## config.mk

```make
export PLATFORM = asap7
export DESIGN_NAME = load_store_unit_flat
export DESIGN_NICKNAME = d
export VERILOG_FILES = /design/src/rtl/load_store_unit_if.sv /design/src/rtl/load_store_unit.sv /design/src/flat_wrapper.sv
export SDC_FILE = /design/constraint.sdc
export NUM_CORES = 1
export LEC_CHECK = 0
export ABC_AREA = 1
export BUFFER_PORTS_ARGS = -buffer_cell BUFx2_ASAP7_75t_R
export CORE_MARGIN = 3
export CORE_UTILIZATION = 41
export CORNER = TC
export CTS_CLUSTER_DIAMETER = 10
export DETAILED_ROUTE_END_ITERATION = 10
export PLACE_DENSITY = 0.89
export SLEW_MARGIN = 20
export SYNTH_ARGS = -nofsm -noshare
export SYNTH_HDL_FRONTEND = slang
export SYNTH_SLANG_ARGS = --single-unit
```

## constraint.sdc

```tcl
# times in ps, capacitances in fF
create_clock -name clk -period 360 [get_ports clk]
set_input_delay 72 -clock clk [delete_from_list [all_inputs] [get_ports clk]]
set_output_delay 72 -clock clk [all_outputs]
set_load 3 [all_outputs]
```

## src/rtl/load_store_unit_if.sv

```systemverilog
// Bus bundle for the load/store unit: execute-side request, data RAM port and
// writeback response. The LSU takes the slave view; the surrounding pipeline
// and RAM take the master view.
interface load_store_unit_if;
  logic        exValid;
  logic        exReady;
  logic        exIsLoad;
  logic        exIsStore;
  logic [2:0]  exFunct3;
  logic [31:0] exAddr;
  logic [31:0] exStoreData;
  logic [4:0]  exRd;

  logic [31:0] memAddr;
  logic        memRstrb;
  logic [31:0] memWData;
  logic [3:0]  memWMask;
  logic [31:0] memRData;

  logic        wbValid;
  logic        wbReady;
  logic        wbWrite;
  logic [4:0]  wbRd;
  logic [31:0] wbData;
  logic        wbMisalign;

  modport slave (
    input  exValid, exIsLoad, exIsStore, exFunct3, exAddr, exStoreData, exRd,
    input  memRData, wbReady,
    output exReady, memAddr, memRstrb, memWData, memWMask,
    output wbValid, wbWrite, wbRd, wbData, wbMisalign
  );

  modport master (
    output exValid, exIsLoad, exIsStore, exFunct3, exAddr, exStoreData, exRd,
    output memRData, wbReady,
    input  exReady, memAddr, memRstrb, memWData, memWMask,
    input  wbValid, wbWrite, wbRd, wbData, wbMisalign
  );
endinterface

```

## src/rtl/load_store_unit.sv

```systemverilog
// Load/store unit: turns execute-stage loads/stores into data RAM requests
// (word address, read strobe, byte write mask, lane-replicated store data) and,
// one cycle later, aligns and sign/zero-extends the read word for writeback.
// A single response slot keeps exactly one op in flight, in order.
//
// Optional feature: define LSU_MISALIGN_TRAP_EN to suppress misaligned
// halfword/word accesses (no RAM access, response flagged wbMisalign).
module load_store_unit (
  input  logic clk,
  input  logic resetn,
  load_store_unit_if.slave bus
);

  logic        issue;
  logic        op_load;
  logic        op_store;
  logic        op_half;
  logic        op_word;
  logic        mis;
  logic [3:0]  lane_mask;
  logic [31:0] lane_data;

  logic        slot_valid;
  logic        slot_load;
  logic [2:0]  slot_funct3;
  logic [1:0]  slot_addr;
  logic [4:0]  slot_rd;
  logic        slot_mis;

  logic [1:0]  rd_lane;
  logic [31:0] shifted;
  logic [31:0] load_data;
  logic        wb_write;

  // A new op is accepted only when the slot is free or being drained now,
  // so the RAM read word stays stable while a load response waits.
  assign bus.exReady = resetn & (~slot_valid | bus.wbReady);
  assign issue       = bus.exValid & bus.exReady;

  // Load takes priority when execute flags both kinds of access.
  assign op_load  = bus.exIsLoad;
  assign op_store = bus.exIsStore & ~bus.exIsLoad;
  assign op_half  = (bus.exFunct3[1:0] == 2'b01);
  assign op_word  = bus.exFunct3[1];

`ifdef LSU_MISALIGN_TRAP_EN
  assign mis = (op_load | op_store) &
               ((op_half & bus.exAddr[0]) | (op_word & (|bus.exAddr[1:0])));
`else
  assign mis = 1'b0;
`endif

  // Store lane selection and data replication by access size.
  always_comb begin
    lane_mask = 4'b0001 << bus.exAddr[1:0];
    lane_data = {4{bus.exStoreData[7:0]}};
    if (op_word) begin
      lane_mask = 4'b1111;
      lane_data = bus.exStoreData;
    end else if (op_half) begin
      lane_mask = 4'b0011 << {bus.exAddr[1], 1'b0};
      lane_data = {2{bus.exStoreData[15:0]}};
    end
  end

  assign bus.memAddr  = bus.exAddr;
  assign bus.memWData = lane_data;
  assign bus.memRstrb = issue & op_load & ~mis;
  assign bus.memWMask = (issue & op_store & ~mis) ? lane_mask : 4'b0000;

  // Response slot: loads on issue, empties when consumed without a new issue.
  always_ff @(posedge clk) begin
    if (!resetn) begin
      slot_valid  <= 1'b0;
      slot_load   <= 1'b0;
      slot_funct3 <= 3'b000;
      slot_addr   <= 2'b00;
      slot_rd     <= 5'd0;
      slot_mis    <= 1'b0;
    end else if (issue) begin
      slot_valid  <= 1'b1;
      slot_load   <= op_load;
      slot_funct3 <= bus.exFunct3;
      slot_addr   <= bus.exAddr[1:0];
      slot_rd     <= bus.exRd;
      slot_mis    <= mis;
    end else if (bus.wbReady) begin
      slot_valid  <= 1'b0;
    end
  end

  // Align the registered RAM word to the accessed lane and extend it.
  always_comb begin
    rd_lane   = (slot_funct3[1:0] == 2'b01) ? {slot_addr[1], 1'b0} : slot_addr;
    shifted   = bus.memRData >> {rd_lane, 3'b000};
    load_data = bus.memRData;
    case (slot_funct3[1:0])
      2'b00: load_data = slot_funct3[2] ? {24'd0, shifted[7:0]}
                                        : {{24{shifted[7]}}, shifted[7:0]};
      2'b01: load_data = slot_funct3[2] ? {16'd0, shifted[15:0]}
                                        : {{16{shifted[15]}}, shifted[15:0]};
      default: load_data = bus.memRData;
    endcase
  end

  assign wb_write       = slot_valid & slot_load & ~slot_mis & (slot_rd != 5'd0);
  assign bus.wbValid    = slot_valid;
  assign bus.wbWrite    = wb_write;
  assign bus.wbRd       = slot_rd;
  assign bus.wbData     = wb_write ? load_data : 32'd0;
  assign bus.wbMisalign = slot_valid & slot_mis;

endmodule

```

## src/flat_wrapper.sv

```systemverilog
// flat-port wrapper written by rule: the top's interface ports become plain ports
module load_store_unit_flat 
  (clk, resetn, bus_exValid, bus_exIsLoad, bus_exIsStore, bus_exFunct3, bus_exAddr, bus_exStoreData, bus_exRd, bus_memRData, bus_wbReady, bus_exReady, bus_memAddr, bus_memRstrb, bus_memWData, bus_memWMask, bus_wbValid, bus_wbWrite, bus_wbRd, bus_wbData, bus_wbMisalign);
  load_store_unit_if bus_i ();
  input  logic clk;
  input  logic resetn;
  input wire logic [$bits(bus_i.exValid)-1:0] bus_exValid;
  input wire logic [$bits(bus_i.exIsLoad)-1:0] bus_exIsLoad;
  input wire logic [$bits(bus_i.exIsStore)-1:0] bus_exIsStore;
  input wire logic [$bits(bus_i.exFunct3)-1:0] bus_exFunct3;
  input wire logic [$bits(bus_i.exAddr)-1:0] bus_exAddr;
  input wire logic [$bits(bus_i.exStoreData)-1:0] bus_exStoreData;
  input wire logic [$bits(bus_i.exRd)-1:0] bus_exRd;
  input wire logic [$bits(bus_i.memRData)-1:0] bus_memRData;
  input wire logic [$bits(bus_i.wbReady)-1:0] bus_wbReady;
  output wire logic [$bits(bus_i.exReady)-1:0] bus_exReady;
  output wire logic [$bits(bus_i.memAddr)-1:0] bus_memAddr;
  output wire logic [$bits(bus_i.memRstrb)-1:0] bus_memRstrb;
  output wire logic [$bits(bus_i.memWData)-1:0] bus_memWData;
  output wire logic [$bits(bus_i.memWMask)-1:0] bus_memWMask;
  output wire logic [$bits(bus_i.wbValid)-1:0] bus_wbValid;
  output wire logic [$bits(bus_i.wbWrite)-1:0] bus_wbWrite;
  output wire logic [$bits(bus_i.wbRd)-1:0] bus_wbRd;
  output wire logic [$bits(bus_i.wbData)-1:0] bus_wbData;
  output wire logic [$bits(bus_i.wbMisalign)-1:0] bus_wbMisalign;
  assign bus_i.exValid = bus_exValid;
  assign bus_i.exIsLoad = bus_exIsLoad;
  assign bus_i.exIsStore = bus_exIsStore;
  assign bus_i.exFunct3 = bus_exFunct3;
  assign bus_i.exAddr = bus_exAddr;
  assign bus_i.exStoreData = bus_exStoreData;
  assign bus_i.exRd = bus_exRd;
  assign bus_i.memRData = bus_memRData;
  assign bus_i.wbReady = bus_wbReady;
  assign bus_exReady = bus_i.exReady;
  assign bus_memAddr = bus_i.memAddr;
  assign bus_memRstrb = bus_i.memRstrb;
  assign bus_memWData = bus_i.memWData;
  assign bus_memWMask = bus_i.memWMask;
  assign bus_wbValid = bus_i.wbValid;
  assign bus_wbWrite = bus_i.wbWrite;
  assign bus_wbRd = bus_i.wbRd;
  assign bus_wbData = bus_i.wbData;
  assign bus_wbMisalign = bus_i.wbMisalign;
  load_store_unit u_core (.clk(clk), .resetn(resetn), .bus(bus_i));
endmodule
```

## asap7_excerpts/config.mk

```make
# Excerpt of asap7/config.mk
# The design's config.mk overrides what is set with ?=.
export DONT_USE_CELLS          = *x1p*_ASAP7* *xp*_ASAP7*
export DONT_USE_CELLS          += SDF* ICG*
export IO_PLACER_H             ?= M4
export IO_PLACER_V             ?= M5
export PLACE_DENSITY ?= 0.60
export MIN_ROUTING_LAYER       ?= M2
export MIN_CLK_ROUTING_LAYER   ?= M4
export MAX_ROUTING_LAYER       ?= M7
```

## asap7_excerpts/tech.lef

```lef
# Excerpt of asap7/lef/asap7_tech_1x_201209.lef
LAYER M1
  TYPE ROUTING ;
  DIRECTION VERTICAL ;
  PITCH 0.036 ;
  WIDTH 0.018 ;
END M1
LAYER M2
  TYPE ROUTING ;
  DIRECTION HORIZONTAL ;
  WIDTH 0.018 ;
  PITCH 0.045 0.036 ;
END M2
LAYER M3
  TYPE ROUTING ;
  DIRECTION VERTICAL ;
  PITCH 0.036 ;
  WIDTH 0.018 ;
END M3
LAYER M4
  TYPE ROUTING ;
  DIRECTION HORIZONTAL ;
  PITCH 0.048 ;
  WIDTH 0.024 ;
END M4
LAYER M5
  TYPE ROUTING ;
  DIRECTION VERTICAL ;
  PITCH 0.048 ;
  WIDTH 0.024 ;
END M5
LAYER M6
  TYPE ROUTING ;
  DIRECTION HORIZONTAL ;
  PITCH 0.064 ;
  WIDTH 0.032 ;
END M6
LAYER M7
  TYPE ROUTING ;
  DIRECTION VERTICAL ;
  PITCH 0.064 ;
  WIDTH 0.032 ;
  TYPE ROUTING ;
  DIRECTION VERTICAL ;
END M7
# Excerpt of asap7/lef/asap7sc7p5t_28_R_1x_220121a.lef
SITE asap7sc7p5t
  CLASS CORE ;
  SIZE 0.054 BY 0.270 ;
END asap7sc7p5t
```

## asap7_excerpts/setRC.tcl

```tcl
# Excerpt of asap7/setRC.tcl
# kohm/um and fF/um, for estimates until the routed wires are extracted.
set_layer_rc -layer M2 -resistance 4.62311E-02 -capacitance 1.84542E-01
set_layer_rc -layer M3 -resistance 3.63251E-02 -capacitance 1.53955E-01
set_layer_rc -layer M4 -resistance 2.03083E-02 -capacitance 1.89434E-01
set_layer_rc -layer M5 -resistance 1.93005E-02 -capacitance 1.71593E-01
set_layer_rc -layer M6 -resistance 1.18619E-02 -capacitance 1.76146E-01
set_layer_rc -layer M7 -resistance 1.25311E-02 -capacitance 1.47030E-01
set_wire_rc -signal -resistance 3.23151E-02 -capacitance 1.73323E-01
set_wire_rc -clock -resistance 5.13971E-02 -capacitance 1.44549E-01
```

## asap7_excerpts/cells.lib

```liberty
/* Parts of the Liberty data used for synthesis and timing (excerpt, values as in the source).
   Cells: for some kinds of gate, the type with the most instances after synthesis of the first run.
   Some cells of the worst setup path after layout of the first run are included. Some of that
   path's arcs have their delay table, with only the index points near the path's slews and loads.
   The other tables are samples, cut to their first index points. All files have the units and
   conditions of the first. Everything else is left out. */
/* asap7/lib/NLDM/asap7sc7p5t_AO_RVT_TT_nldm_211120.lib.gz */
library (asap7sc7p5t_AO_RVT_TT_nldm_211120) {
  delay_model : table_lookup;
  capacitive_load_unit (1,ff);
  leakage_power_unit : "1pW";
  time_unit : "1ps";
  voltage_unit : "1V";
  nom_temperature : 25;
  nom_voltage : 0.7;
  operating_conditions (PVT_0P7V_25C) {
    process : 1;
    temperature : 25;
    voltage : 0.7;
  }
  lu_table_template (delay_template_7x7_x1) {
    variable_1 : input_net_transition;
    variable_2 : total_output_net_capacitance;
  }
  power_lut_template (power_template_7x7_x1) {
    variable_1 : input_transition_time;
    variable_2 : total_output_net_capacitance;
  }
  cell (AO21x1_ASAP7_75t_R) {
    area : 0.08748;
    leakage_power () {
      value : 121.333;
    }
    pin (Y) {
      direction : output;
      function : "(A1 * A2) + (B)";
      max_capacitance : 46.08;
      internal_power () {
        related_pin : "B";
        when : "(!A1 * !A2)";
        rise_power (power_template_7x7_x1) {
          index_1 ("5, 10, 20");
          index_2 ("0.72, 1.44, 2.88");
          values ( \
            "0.101072, 0.105126, 0.108445", \
            "0.096912, 0.100737, 0.104178", \
            "0.092836, 0.0960597, 0.100402" \
          );
        }
      }
    }
    pin (A1) {
      direction : input;
      capacitance : 0.556025;
    }
    pin (A2) {
      direction : input;
      capacitance : 0.57002;
    }
    pin (B) {
      direction : input;
      capacitance : 0.570737;
    }
  }
  cell (AOI21x1_ASAP7_75t_R) {
    area : 0.11664;
    pin (Y) {
      direction : output;
      function : "(!A1 * !B) + (!A2 * !B)";
      max_capacitance : 23.04;
      timing () {
        related_pin : "A2";
        timing_sense : negative_unate;
        timing_type : combinational;
        cell_rise (delay_template_7x7_x1) {
          index_1 ("10, 20, 40");
          index_2 ("2.88, 5.76, 11.52");
          values ( \
            "20.0967, 31.2791, 53.5571", \
            "22.8172, 33.9947, 56.2696", \
            "27.8388, 39.3208, 61.6117" \
          );
        }
      }
    }
    pin (A1) {
      direction : input;
      capacitance : 1.11252;
    }
    pin (A2) {
      direction : input;
      capacitance : 0.963289;
    }
    pin (B) {
      direction : input;
      capacitance : 1.13437;
    }
  }
}
/* asap7/lib/NLDM/asap7sc7p5t_INVBUF_RVT_TT_nldm_220122.lib.gz */
library (asap7sc7p5t_INVBUF_RVT_TT_nldm_211120) {
  lu_table_template (delay_template_7x7_x1) {
    variable_1 : input_net_transition;
    variable_2 : total_output_net_capacitance;
  }
  cell (BUFx2_ASAP7_75t_R) {
    area : 0.0729;
    leakage_power () {
      value : 136.426;
    }
    pin (Y) {
      direction : output;
      function : "A";
      max_capacitance : 92.16;
    }
    pin (A) {
      direction : input;
      capacitance : 0.534279;
    }
  }
  cell (BUFx3_ASAP7_75t_R) {
    area : 0.08748;
    pin (Y) {
      direction : output;
      function : "A";
      max_capacitance : 92.16;
      timing () {
        related_pin : "A";
        timing_sense : positive_unate;
        timing_type : combinational;
        cell_fall (delay_template_7x7_x1) {
          index_1 ("10, 20");
          index_2 ("2.88, 5.76");
          values ( \
            "20.5664, 24.3236", \
            "24.2364, 27.9728" \
          );
        }
      }
    }
    pin (A) {
      direction : input;
      capacitance : 0.62959;
    }
  }
}
/* asap7/lib/NLDM/asap7sc7p5t_SEQ_RVT_TT_nldm_220123.lib */
library (asap7sc7p5t_SEQ_RVT_TT_nldm_220123) {
  lu_table_template (delay_template_7x7) {
    variable_1 : input_net_transition;
    variable_2 : total_output_net_capacitance;
  }
  cell (DFFHQNx2_ASAP7_75t_R) {
    area : 0.30618;
    pin (QN) {
      direction : output;
      function : "IQN";
      max_capacitance : 92.16;
      timing () {
        related_pin : "CLK";
        timing_sense : non_unate;
        timing_type : rising_edge;
        cell_fall (delay_template_7x7) {
          index_1 ("10, 20, 40");
          index_2 ("5.76, 11.52");
          values ( \
            "74.138, 87.8668", \
            "77.445, 91.1746", \
            "83.1076, 96.8401" \
          );
        }
      }
    }
    pin (CLK) {
      direction : input;
      capacitance : 0.474859;
    }
    pin (D) {
      direction : input;
      capacitance : 0.559029;
    }
    ff (IQN,IQNN) {
      clocked_on : "CLK";
      next_state : "!D";
    }
  }
}
/* asap7/lib/NLDM/asap7sc7p5t_SIMPLE_RVT_TT_nldm_211120.lib.gz */
library (asap7sc7p5t_SIMPLE_RVT_TT_nldm_211120) {
  lu_table_template (delay_template_7x7_x1) {
    variable_1 : input_net_transition;
    variable_2 : total_output_net_capacitance;
  }
  power_lut_template (power_template_7x7_x1) {
    variable_1 : input_transition_time;
    variable_2 : total_output_net_capacitance;
  }
  cell (NAND2x1_ASAP7_75t_R) {
    area : 0.08748;
    leakage_power () {
      value : 91.2355;
    }
    pin (Y) {
      direction : output;
      function : "(!A) + (!B)";
      max_capacitance : 46.08;
      internal_power () {
        related_pin : "B";
        rise_power (power_template_7x7_x1) {
          index_1 ("5, 10, 20");
          index_2 ("0.72, 1.44");
          values ( \
            "0.193895, 0.201608", \
            "0.186267, 0.19231", \
            "0.178721, 0.183319" \
          );
        }
      }
    }
    pin (A) {
      direction : input;
      capacitance : 0.990183;
    }
    pin (B) {
      direction : input;
      capacitance : 0.990331;
    }
  }
  cell (NAND2x2_ASAP7_75t_R) {
    area : 0.1458;
    pin (Y) {
      direction : output;
      function : "(!A) + (!B)";
      max_capacitance : 92.16;
      timing () {
        related_pin : "B";
        timing_sense : negative_unate;
        timing_type : combinational;
        cell_fall (delay_template_7x7_x1) {
          index_1 ("10, 20, 40");
          index_2 ("2.88, 5.76");
          values ( \
            "10.4692, 14.6821", \
            "13.2746, 17.8812", \
            "17.0663, 23.338" \
          );
        }
      }
    }
    pin (A) {
      direction : input;
      capacitance : 1.92205;
    }
    pin (B) {
      direction : input;
      capacitance : 2.03952;
    }
  }
}
```

# Word-level counts from Yosys, hierarchy flattened
# Cells that the tools add are included.
[op_classes]
n_eq_ne = 2
n_shift = 3
mux = 12
bitwise = 10
reduce_logical = 3
[ops]
columns = ["op", "n"]
rows = [
  ["$mux 32", 5],
  ["$pmux 32 s2", 1],
  ["$shr 32x5->16", 1],
  ["$mux 4", 3],
  ["$and 1x1->1", 7],
  ["$reduce_bool 5->1", 1],
  ["$eq 2x1->1 const B", 2],
  ["$shl 1x2->4 const A", 1],
  ["$shl 2x2->4 const A", 1],
  ["$mux 1", 3],
  ["$logic_not 2->1", 1],
  ["$not 1->1", 2],
  ["$reduce_bool 2->1", 1],
  ["$or 1x1->1", 1],
]
[totals]
regBits = 12
elab_cells = 35

# Depth between registers and ports, before layout
# Gate-level depths: netlist of the first run.
[logic_depth]
word_depth = 6
ltp_mapped = 8

# Worst setup path before layout of the first run
# OpenSTA, ideal clock, no wires.
[synth_path]
path_kind = "register to output"
from = "register u_core.slot_funct3[0]"
to = "output bus_wbData[21]"
t_arrival_ps = 261.6
required_time_ps = 288.0
slack_ps = 26.4
stages_incl_launch_ff = 7
cell_sequence = "DFFHQNx1 -> OAI21x1 -> OAI21x1 -> NAND2x2 -> AOI21x1 -> BUFx6f -> AOI21x1"
[synth_via]
elab_chain_cells = 6
[synth_rtl]
columns = ["element", "line", "text"]
rows = [
  ["from (decl)", "load_store_unit.sv:25", "logic [2:0] slot_funct3;"],
  ["from (signal assigned)", "load_store_unit.sv:83", "slot_funct3 <= bus.exFunct3;"],
  ["$eq 2x1->1", "load_store_unit.sv:94, load_store_unit.sv:97", ""],
  ["$mux 1", "load_store_unit.sv:94", "rd_lane = (slot_funct3[1:0] == 2'b01) ? {slot_addr[1], 1'b0} : slot_addr;"],
  ["$shr 32x5->16", "load_store_unit.sv:95", "shifted = bus.memRData >> {rd_lane, 3'b000};"],
  ["$mux 32, on equally long branches", "load_store_unit.sv:100, load_store_unit.sv:98", ""],
  ["$pmux 32 s2 (*)", "load_store_unit.sv:97", "case (slot_funct3[1:0])"],
  ["$mux 32 (*)", "load_store_unit.sv:110", "assign bus.wbData = wb_write ? load_data : 32'd0;"],
  ["to (decl)", "flat_wrapper.sv:24", "output wire logic [$bits(bus_i.wbData)-1:0] bus_wbData;"],
]
# Every way passes the cells marked *; elsewhere a longest branch is shown, timed or not.

# Worst setup path after layout of the first run
[layout_path]
from = "register u_core.slot_addr[1]"
to = "output bus_wbData[22]"
[layout_via]
elab_chain_cells = 4
[layout_rtl]
columns = ["element", "line", "text"]
rows = [
  ["from (decl)", "load_store_unit.sv:26", "logic [1:0] slot_addr;"],
  ["from (signal assigned)", "load_store_unit.sv:84", "slot_addr <= bus.exAddr[1:0];"],
  ["$shr 32x5->16 (*)", "load_store_unit.sv:95", ""],
  ["$mux 32, on equally long branches", "load_store_unit.sv:100, load_store_unit.sv:98", ""],
  ["$pmux 32 s2 (*)", "load_store_unit.sv:97", ""],
  ["$mux 32 (*)", "load_store_unit.sv:110", ""],
]
# Marks and branches as above.

# Use of the excerpt's cells after synthesis of the first run
[synth_cells_by_type]
columns = ["cell_type", "n", "total_area_um2"]
rows = [
  ["BUFx2", 58, 4.228],
  ["AO21x1", 50, 4.374],
  ["AOI21x1", 49, 5.715],
  ["NAND2x1", 49, 4.287],
  ["NAND2x2", 1, 0.146],
  ["BUFx3", 1, 0.087],
  ["other types (12)", 122, 12.495],
  ["all cells", 330, 31.332],
]

# Worst setup path after layout of the first run, arc by arc
# Extracted parasitics: loads include the wires, and delays are computed at the effective capacitance, not at the whole load.
[layout_path_start]
path_kind = "register to output"
launch_clk_at_ps = 40.8
[layout_path_arcs]
columns = ["cell_type", "arc", "edge_in_out", "input_wire_delay_ps", "input_transition_ps", "fanout", "load_cap_fF", "cell_delay_ps"]
rows = [
  ["DFFHQNx2", "CLK->QN", "rise->fall", 0.0, 22.5, 7, 7.11, 81.0],
  ["AND2x2", "A->Y", "fall->fall", 1.0, 46.7, 1, 1.24, 33.2],
  ["OAI21x1", "A2->Y", "fall->rise", 0.2, 10.4, 2, 2.69, 19.5],
  ["NAND2x2", "B->Y", "rise->fall", 0.2, 32.3, 3, 3.02, 15.8],
  ["AOI21x1", "A2->Y", "fall->rise", 0.2, 18.4, 3, 3.72, 25.4],
  ["BUFx6f", "A->Y", "rise->rise", 0.5, 40.1, 7, 7.82, 28.3],
  ["AOI21x1", "A2->Y", "rise->fall", 0.8, 17.5, 1, 1.09, 11.7],
  ["BUFx3", "A->Y", "fall->fall", 0.1, 17.6, 1, 3.38, 23.8],
]
[layout_path_end]
t_arrival_ps = 283.0
required_time_ps = 288.0
slack_ps = 5.0

==> impl_metrics.toml, run 1 <==
[final_layout]
final_util = 0.598
area_growth_pct = 38.9
layout.nets = 566
diodes = 0
final_cell_count_no_fill = 517
drive_gt1_frac = 0.488

[timing]
grt_setup_unrepaired = "true"
fmax_mhz = 2820
setup_violations = 0
worst_pin_slew_ps = 90.4
slew_headroom = 0.717
slew_viol_final = 0
min_period_over_period = 0.986
hold_viol = 0
period_needed_ps = 355
fin_skew_ps = 2.22
holdWs_ps = 49.7
setup_ws_ps = 5.03

[critical_path]
cpMaxStageDelayCell = "DFFHQNx2"
crit_path_start_kind = "flop"
worst-path-max-fanout = 7
crit_chain = "AND2x2 > OAI21x1 > NAND2x2 > AOI21x1 > BUFx6f > AOI21x1 > BUFx3"
cp.arrival_ps = 283
startpoint = "u_core.slot_addr[1]"
cp.required_ps = 288
worstReg2RegStart = "u_core.bus.wbValid"
crit_path_frequent_cell = "AOI21x1"
crit_type = "flop to output pin"
worstSetupEndpointType = "output pin"
crit_path_max_incr_delay_ps = 81

[floorplanning]
start_util = 0.431
die-area_um2 = 217
rows = 31
die_h_um = 14.7
core-area_um2 = 72.8
fp.dieW_um = 14.7
io_pins = 220

[synthesis]
syn-num-nets = 440
synth_comb_area_leader = "compound AO/OA/AOI/OAI gates"
synth-simple-area-share = 0.291
postSynthAreaPerCell_um2 = 0.0949
synth-adder-area-share = 0
synth_cell_types = 18
synth_xor_area_frac = 0
synth-seq-cells = 12
synth_area_um2 = 31.3
yosysSeqAreaShare = 0.112
synth_compound_area_frac = 0.408
yosys_warnings = 1
netlist_instances = 330

[route]
routed_via_density = 6.24
drtIter0Drc = 111
drc = 0
wl_um = 1260
drt-pass1-iter-count = 4
dr_total_vias = 3224
wl_per_cell_um = 2.44
ant_nets = 0

[cts]
cts_max_path_buffers = 2
root_buffer = "BUFx2"
clk_latency_ps = 41
h-tree-depth = 1
cts_tree = "built"
hold_buffers = 0
cts.reportedPaths.clkPinSlew_ps = 23
cts_buffers = 3
cts_num_sinks = 12

[run]
drv_cap = 0

[grt]
grt_start_max_net_pins = 26
grt_pass1_wl_um = 1770
globalRouteOverflowTotal = 0
grt_pass1_vias = 3191
grt_usage = 0.0662

[place]
gp_congestion = 0.570
portBuffers = 158
place_hpwl_um = 1130
place_ws_ps = 22.2
placedCellCount = 502

[worst_hold_path]
hp-start = "bus_exRd[2]"
hold_class = "input port to flop"

[power]
p_total_mw = 0.205
power_leakage_nw = 41.5
irDropWorstVdd_mv = 1.24
power_density_nw_per_um2 = 4700

[status]
status = "finished, final reports clean"
[cells in the mapped netlist]
| cell | number | area [µm²] |
|---|---|---|
| DFFHQNx1 | 12 | 3.50 |
| AND3x1 | 20 | 1.75 |
| BUFx2 | 58 | 4.23 |
| AOI21x1 | 49 | 5.72 |
| OAI21x1 | 9 | 1.05 |
| NOR2x2 | 1 | 0.146 |
| AO21x1 | 50 | 4.37 |
| INVx1 | 28 | 1.22 |
| BUFx6f | 2 | 0.292 |
| TIELOx1 | 1 | 0.0437 |
| OA21x2 | 16 | 1.63 |
| NOR2x1 | 18 | 1.57 |
| OR3x1 | 1 | 0.0875 |
| NAND2x2 | 1 | 0.146 |
| AND2x2 | 13 | 1.14 |
| INVx2 | 1 | 0.0583 |
| BUFx3 | 1 | 0.0875 |
| NAND2x1 | 49 | 4.29 |
[final cells by class]
| cell class | count | area, µm² |
|---|---|---|
| fillers | 394 | 29.3 |
| multi-input cells | 227 | 22.0 |
| repair buffers | 182 | 14.5 |
| flip-flops and latches | 12 | 3.51 |
| well taps | 62 | 1.81 |
| inverters | 29 | 1.37 |
| clock buffers | 4 | 0.335 |
| tie cells | 1 | 0.0437 |
[layer usage]
metal	track usage	routed length, µm	vias up	part of all wire
M7	0	0	-	0
M6	0.00113	0	0	0
M5	0.0459	154	8	0.12
M4	0.0883	323	121	0.26
M3	0.106	458	246	0.36
M2	0.0952	327	1557	0.26
M1	-	-	1292	-
[placed cells by master (no fill, tap or decap)]
cell / count
AND2x4: 1
DFFHQNx2: 1
BUFx4f: 2
AO21x1: 49
INVx3: 2
INVx4: 1
BUFx6f: 7
AND2x2: 12
BUFx2: 145
NOR2x1: 18
BUFx3: 31
BUFx12f: 1
OR3x1: 1
AO21x2: 1
AOI21x1: 49
NAND2x1: 49
OAI21x1: 9
DFFHQNx1: 11
OA21x2: 16
AND3x1: 20
NAND2x2: 1
NOR2x2: 1
TIELOx1: 1
INVx1: 26
[repair_timing]
action	4_1_cts	5_1_grt
setup endpoints to repair	28	32
pin swaps	2	3
gates cloned	1	0
hold endpoints to repair	0	0
setup buffers	7	3
resized for setup	8	22
[flip-flops by register name, summed over array words and instances (netlist names)]
register            count
u_core.slot_addr        2
u_core.bus.wbRd         5
u_core.bus.wbValid      1
u_core.slot_funct3      3
u_core.slot_load        1
[critical path: cells and delay by family, from the launching register on]
kind	cells	cell delay (ps)
AOI/OAI and AO/OA	3	57
buffers and inverters	2	52
DFF	1	81
and+or+nand+nor	2	49
[worst paths after layout]
path | cells after the start | slack (ps) | to
setup / recovery | 7 | 5 | bus_wbData[22]
hold / removal | 2 | 50 | u_core.bus.wbRd[2]
setup reg to reg | 6 | 136 | u_core.bus.wbRd[1]
hold reg to reg | 3 | 81 | u_core.bus.wbRd[0]
[kinds of logic (layout without fill, tap and decap cells)]
| family | count (synthesis) | in the layout |
|---|---|---|
| buffers and inverters | 90 | 215 |
| and+or+nand+nor | 103 | 103 |
| AOI/OAI and AO/OA | 124 | 124 |
| DFF | 12 | 12 |
| other | 1 | 1 |
[per-stage QoR]
step	area [µm²]	setup TNS [ps]
floorplan	31.3	0
global placement	41.5	0
detailed placement	41.5	0
CTS	42.8	0
global route	43.5	-78.5
finish	43.5	0
[power by group]
group / internal, mW / leakage (nW) / switching, mW
Clock: 0.0136 / 0.341 / 0.0131
Combinational: 0.0597 / 38.4 / 0.0733
Sequential: 0.0428 / 2.76 / 0.00226
Power figures use the tool's default switching activity.
==> run 2, diff against run 1 <==
- ABC_AREA: 1 -> 0
- CORE_UTILIZATION: 41 -> 39
- PLACE_DENSITY: 0.89 -> 0.88
==> impl_metrics.toml, run 2 <==
[synthesis]
synth-seq-cells = 12
ys.flop_type = "DFFHQNx1"
netlist_instances = 305
synthTopCellsByCount = "AO21x1 (61), AND2x2 (55), BUFx2 (55)"
synth_comb_area_leader = "compound AO/OA/AOI/OAI gates"
synth.area.top_cells = "AO21x1 (18%), AND2x2 (17%), OA21x2 (14%)"
yosysSeqAreaShare = 0.120
async_reset_ff_frac = 0
postSynthAreaPerCell_um2 = 0.0954
synth_top_area_share = 0.183
syn-num-nets = 415
synth_compound_area_frac = 0.434
synth_area_um2 = 29.1
synth-adder-area-share = 0
synth.most_common_cell = "AO21x1"
synth_xor_area_frac = 0
synth_cell_types = 24
yosysTopAreaCell = "AO21x1"
synth-simple-area-share = 0.251
yosys_warnings = 1

[cts]
root_buffer = "BUFx2"
cts_buffers = 3
cts_tree = "built"
clk_latency_ps = 41
cts_num_sinks = 12
cts.reportedPaths.clkPinSlew_ps = 22
cts_max_path_buffers = 2
hold_buffers = 0
h-tree-depth = 1

[grt]
grt_usage = 0.0646
grt_pass1_vias = 2984
globalRouteOverflowTotal = 0
grt_pass1_wl_um = 1720
grt_start_max_net_pins = 25

[timing]
holdWs_ps = 50.3
slew_headroom = 0.662
hold_viol = 0
fin_skew_ps = 3.44
worst_pin_slew_ps = 108
slew_viol_final = 0
setup_violations = 6
min_period_over_period = 1.01
setup_ws_ps = -2.22
fmax_mhz = 2760
grt_setup_unrepaired = "true"
period_needed_ps = 362

[route]
dr_total_vias = 3155
drc = 0
ant_nets = 0
wl_per_cell_um = 2.62
drtIter0Drc = 61
wl_um = 1250
routed_via_density = 6.61
drt-pass1-iter-count = 4

[place]
place_hpwl_um = 1070
portBuffers = 158
gp_congestion = 0.561

[critical_path]
crit_chain = "INVx2 > AO21x1 > OA22x2 > AND4x2 > OA21x2 > BUFx6f"
crit_type = "flop to output pin"
worstSetupEndpointType = "output pin"
worstReg2RegStart = "u_core.bus.wbValid"
cpMaxStageDelayCell = "DFFHQNx1"
r2r_slack_ps = 157
cp.required_ps = 288
worst-path-max-fanout = 8
crit_path_start_kind = "flop"
cp.arrival_ps = 290
crit_path_max_incr_delay_ps = 70
startpoint = "u_core.slot_addr[1]"

[floorplanning]
fp.dieW_um = 14.6
rows = 31
die-area_um2 = 214
die_h_um = 14.6
io_pins = 220
start_util = 0.405
core-area_um2 = 71.9

[status]
violations = "negative setup slack"
status = "complete, but fails checks"

[final_layout]
drive_gt1_frac = 0.694
diodes = 0
area_growth_pct = 37.8
largest_reg_flops = 5
most-common-layout-cells = "BUFx2 (144), AO21x1 (61), AND2x2 (55), OA21x2 (41), AND3x1 (19)"
final_common_cell = "BUFx2"
final_util = 0.558
layout.nets = 527

[worst_hold_path]
hold_class = "input port to flop"
hp-start = "bus_exRd[1]"

[power]
power_density_nw_per_um2 = 4340
power_leakage_nw = 44.0
irDropWorstVdd_mv = 0.893

[run]
drv_cap = 0
-- run 2: cells by family after synthesis --
logic type	Yosys count
buf+inv	82
compound gates	128
flops	12
other cells	1
simple gates	82
-- run 2: per-layer routing --
layer,track usage,vias up,wire length (µm)
M3,0.0949,278,423
M2,0.0996,1546,332
M7,0,-,0
M5,0.0390,20,128
M4,0.0944,93,361
M1,-,1218,-
M6,0.00255,0,2
-- run 2: where the power goes --
group	leakage [nW]	total, mW	switching [mW]	internal (mW)
combinational	41.1	0.109	0.0535	0.0550
sequential	2.71	0.0448	0.00206	0.0428
clock	0.205	0.0205	0.0118	0.00860
-- run 2: area by class of cell --
type | instances | area, µm²
Clock buffer | 3 | 0.219
Fill cell | 380 | 31.8
Inverter | 22 | 1.08
Multi-Input combinational cell | 211 | 20.0
Sequential cell | 12 | 3.50
Tap cell | 62 | 1.81
Tie cell | 1 | 0.0437
Timing Repair Buffer | 166 | 13.4
-- run 2: repair_timing --
item	CTS	global route
setup buffers	1	0
cloned	1	0
pin swaps	1	13
resized for setup	10	25
setup endpoints to repair	30	22
-- run 2: worst max-delay path, delay by kind of cell (launching register included) --
kind                   cells  cell delay (ps)
DFF                        1               70
and+or+nand+nor            1               51
AOI/OAI and AO/OA          3               86
buffers and inverters      2               41
-- run 2: final timing paths --
check | endpoint | cells past startpoint
setup reg to reg | u_core.slot_funct3[1] | 4
hold / removal | u_core.bus.wbRd[1] | 2
setup / recovery | bus_wbData[11] | 6
hold reg to reg | u_core.bus.wbRd[0] | 3
-- run 2: per-stage QoR --
| stage | setup TNS [ps] | setup WS, ps | instances | power [mW] | area (µm²) |
|---|---|---|---|---|---|
| 6_report | -5.47 | -2.22 | 477 | 0.174 | 40.1 |
| 5_1_grt | -66.7 | -8.28 | 477 | 0.180 | 40.1 |
| 4_1_cts | 0 | 0.191 | 477 | 0.174 | 39.0 |
| 3_5_place_dp | 0 | 21.8 | 472 | 0.153 | 38.5 |
| 3_3_place_gp | 0 | 29.7 | 472 | 0.152 | 38.5 |
| 2_1_floorplan | 0 | 50.6 | 305 | 0.129 | 29.1 |
==> run 3, diff against run 2 <==
- CELL_PAD_IN_SITES_DETAIL_PLACEMENT: unset -> 1
- CELL_PAD_IN_SITES_GLOBAL_PLACEMENT: unset -> 2
- CORE_UTILIZATION: 39 -> 19
- PLACE_DENSITY: 0.88 -> 0.89
==> impl_metrics.toml, run 3 (synthesized netlist as in run 2, its figures left out) <==
[route]
drt-pass1-iter-count = 4
dr_wl_m3_um = 554
drtIter0Drc = 26
dr_total_vias = 3141
wl_m2_um = 472
wl_per_cell_um = 2.88
ant_nets = 0
routed_via_density = 6.23
drc = 0
m4_length_um = 293
wl_um = 1450

[cts]
h-tree-depth = 1
cts.reportedPaths.clkPinSlew_ps = 16
cts_buffers = 3
hold_buffers = 0
cts_num_sinks = 12
cts_max_path_buffers = 2
cts_tree = "built"
root_buffer = "BUFx4"
clk_latency_ps = 48

[timing]
fmax_mhz = 2750
period_needed_ps = 363
hold_viol = 0
setup_ws_ps = -3.29
worst_pin_slew_ps = 112
slew_headroom = 0.651
min_period_over_period = 1.01
fin_skew_ps = 1.60
grt_setup_unrepaired = "true"
holdWs_ps = 45.1
setup_violations = 16
slew_viol_final = 0

[power]
power_leakage_nw = 45.5
p_total_mw = 0.184
power_density_nw_per_um2 = 4440
irDropWorstVdd_mv = 0.845

[floorplanning]
core-area_um2 = 146
rows = 44
die_h_um = 18.4
die-area_um2 = 338
fp.dieW_um = 18.4
start_util = 0.199
io_pins = 220

[critical_path]
cp.required_ps = 288
cp.arrival_ps = 291
r2r_slack_ps = 161
rr_worst_depth = 4
r2r-end = "u_core.slot_addr[0]"
worstSetupEndpointType = "output pin"
startpoint = "u_core.slot_addr[1]"
worstReg2RegStart = "u_core.bus.wbValid"
crit_path_start_kind = "flop"
worst-path-max-fanout = 8
crit_type = "flop to output pin"

[place]
portBuffers = 158
placedCellCount = 498
place_hpwl_um = 1240
gp_congestion = 0.552

[final_layout]
most-common-layout-cells = "BUFx2 (134), AO21x1 (61), AND2x2 (53), OA21x2 (41)"
largest_reg_flops = 5
layout.nets = 528
drive_gt1_frac = 0.695
area_growth_pct = 42.5
multiInputGateArea_um2 = 20.1
final_common_cell = "BUFx2"
fill_cells = 924
diodes = 0
final_cell_count_no_fill = 504
ff_latch_area_um2 = 3.50

[grt]
grt_pass1_wl_um = 2010
grt_pass1_vias = 3149
grt_start_max_net_pins = 24
globalRouteOverflowTotal = 0
grt_usage = 0.0480

[worst_hold_path]
hold_class = "input port to flop"
hp-start = "bus_exRd[4]"
worstHoldEndpoint = "u_core.bus.wbRd[4]"
min_path_cells = 2

[status]
violations = "negative setup slack"
status = "complete, but fails checks"

[run]
drv_cap = 0
[run 3: changes by cell type in the layout (fill, tap and decap cells not counted)]
cell    change
BUFx2      -10
BUFx3       +4
BUFx6f      +3
AND2x4      +2
AND2x2      -2
BUFx4       +3
BUFx4f      +1
[run 3: report_power, final]
group | internal, mW | switching, mW | total, mW
Sequential | 0.0430 | 0.00208 | 0.0451
Clock | 0.0150 | 0.0123 | 0.0274
Combinational | 0.0562 | 0.0554 | 0.112
Total | 0.114 | 0.0698 | 0.184
[run 3: repair_timing]
item,CTS,global route
resized for setup,30,19
setup buffers,1,1
endpoints found under the setup margin,31,32
gates cloned,1,0
pin swaps,12,7
[run 3: metrics by stage]
step / instance area [µm²] / setup slack, ps / setup TNS, ps / util
2_1_floorplan: 29.1 / 50.6 / 0 / -
3_3_place_gp: 39.2 / 30.6 / 0 / 0.268
3_5_place_dp: 39.2 / 26.5 / 0 / 0.268
4_1_cts: 40.6 / -2.05 / -13.7 / 0.278
5_1_grt: 41.4 / -9.81 / -220 / 0.283
6_report: 41.4 / -3.29 / -17.3 / 0.283
[run 3: cell type report]
cell class,count,share of cell area
clock buffer,3,0.00739
tie,1,0.00106
sequential,12,0.0844
multi-input combinational,211,0.486
inverter,22,0.0260
timing repair buffer,167,0.333
tap,88,0.0619
[run 3: critical path, stage by stage (launching register included)]
cell	delay, ps
DFFHQNx1	65
AND2x2	30
AO21x1	26
OR3x1	34
AND4x2	34
AO21x2	33
BUFx6f	19
[run 3: routing by layer]
layer	up-vias	global-route usage	part of all wire
M1	1220	-	-
M5	12	0.0255	0.086
M6	0	0.00142	0.0021
M7	-	0	0
M2	1579	0.0830	0.33
M4	99	0.0504	0.20
M3	231	0.0802	0.38
[run 3: how the worst max path moves through the flow]
stage / cells after the start / slack [ps] / endpoint
3_5_place_dp: 7 / 26 / bus_wbData[22]
6_report: 6 / -3 / bus_wbData[28]
4_1_cts: 6 / -2 / bus_wbData[10]
2_1_floorplan: 7 / 51 / bus_wbData[21]
3_3_place_gp: 7 / 31 / bus_wbData[27]
5_1_grt: 6 / -10 / bus_wbData[11]
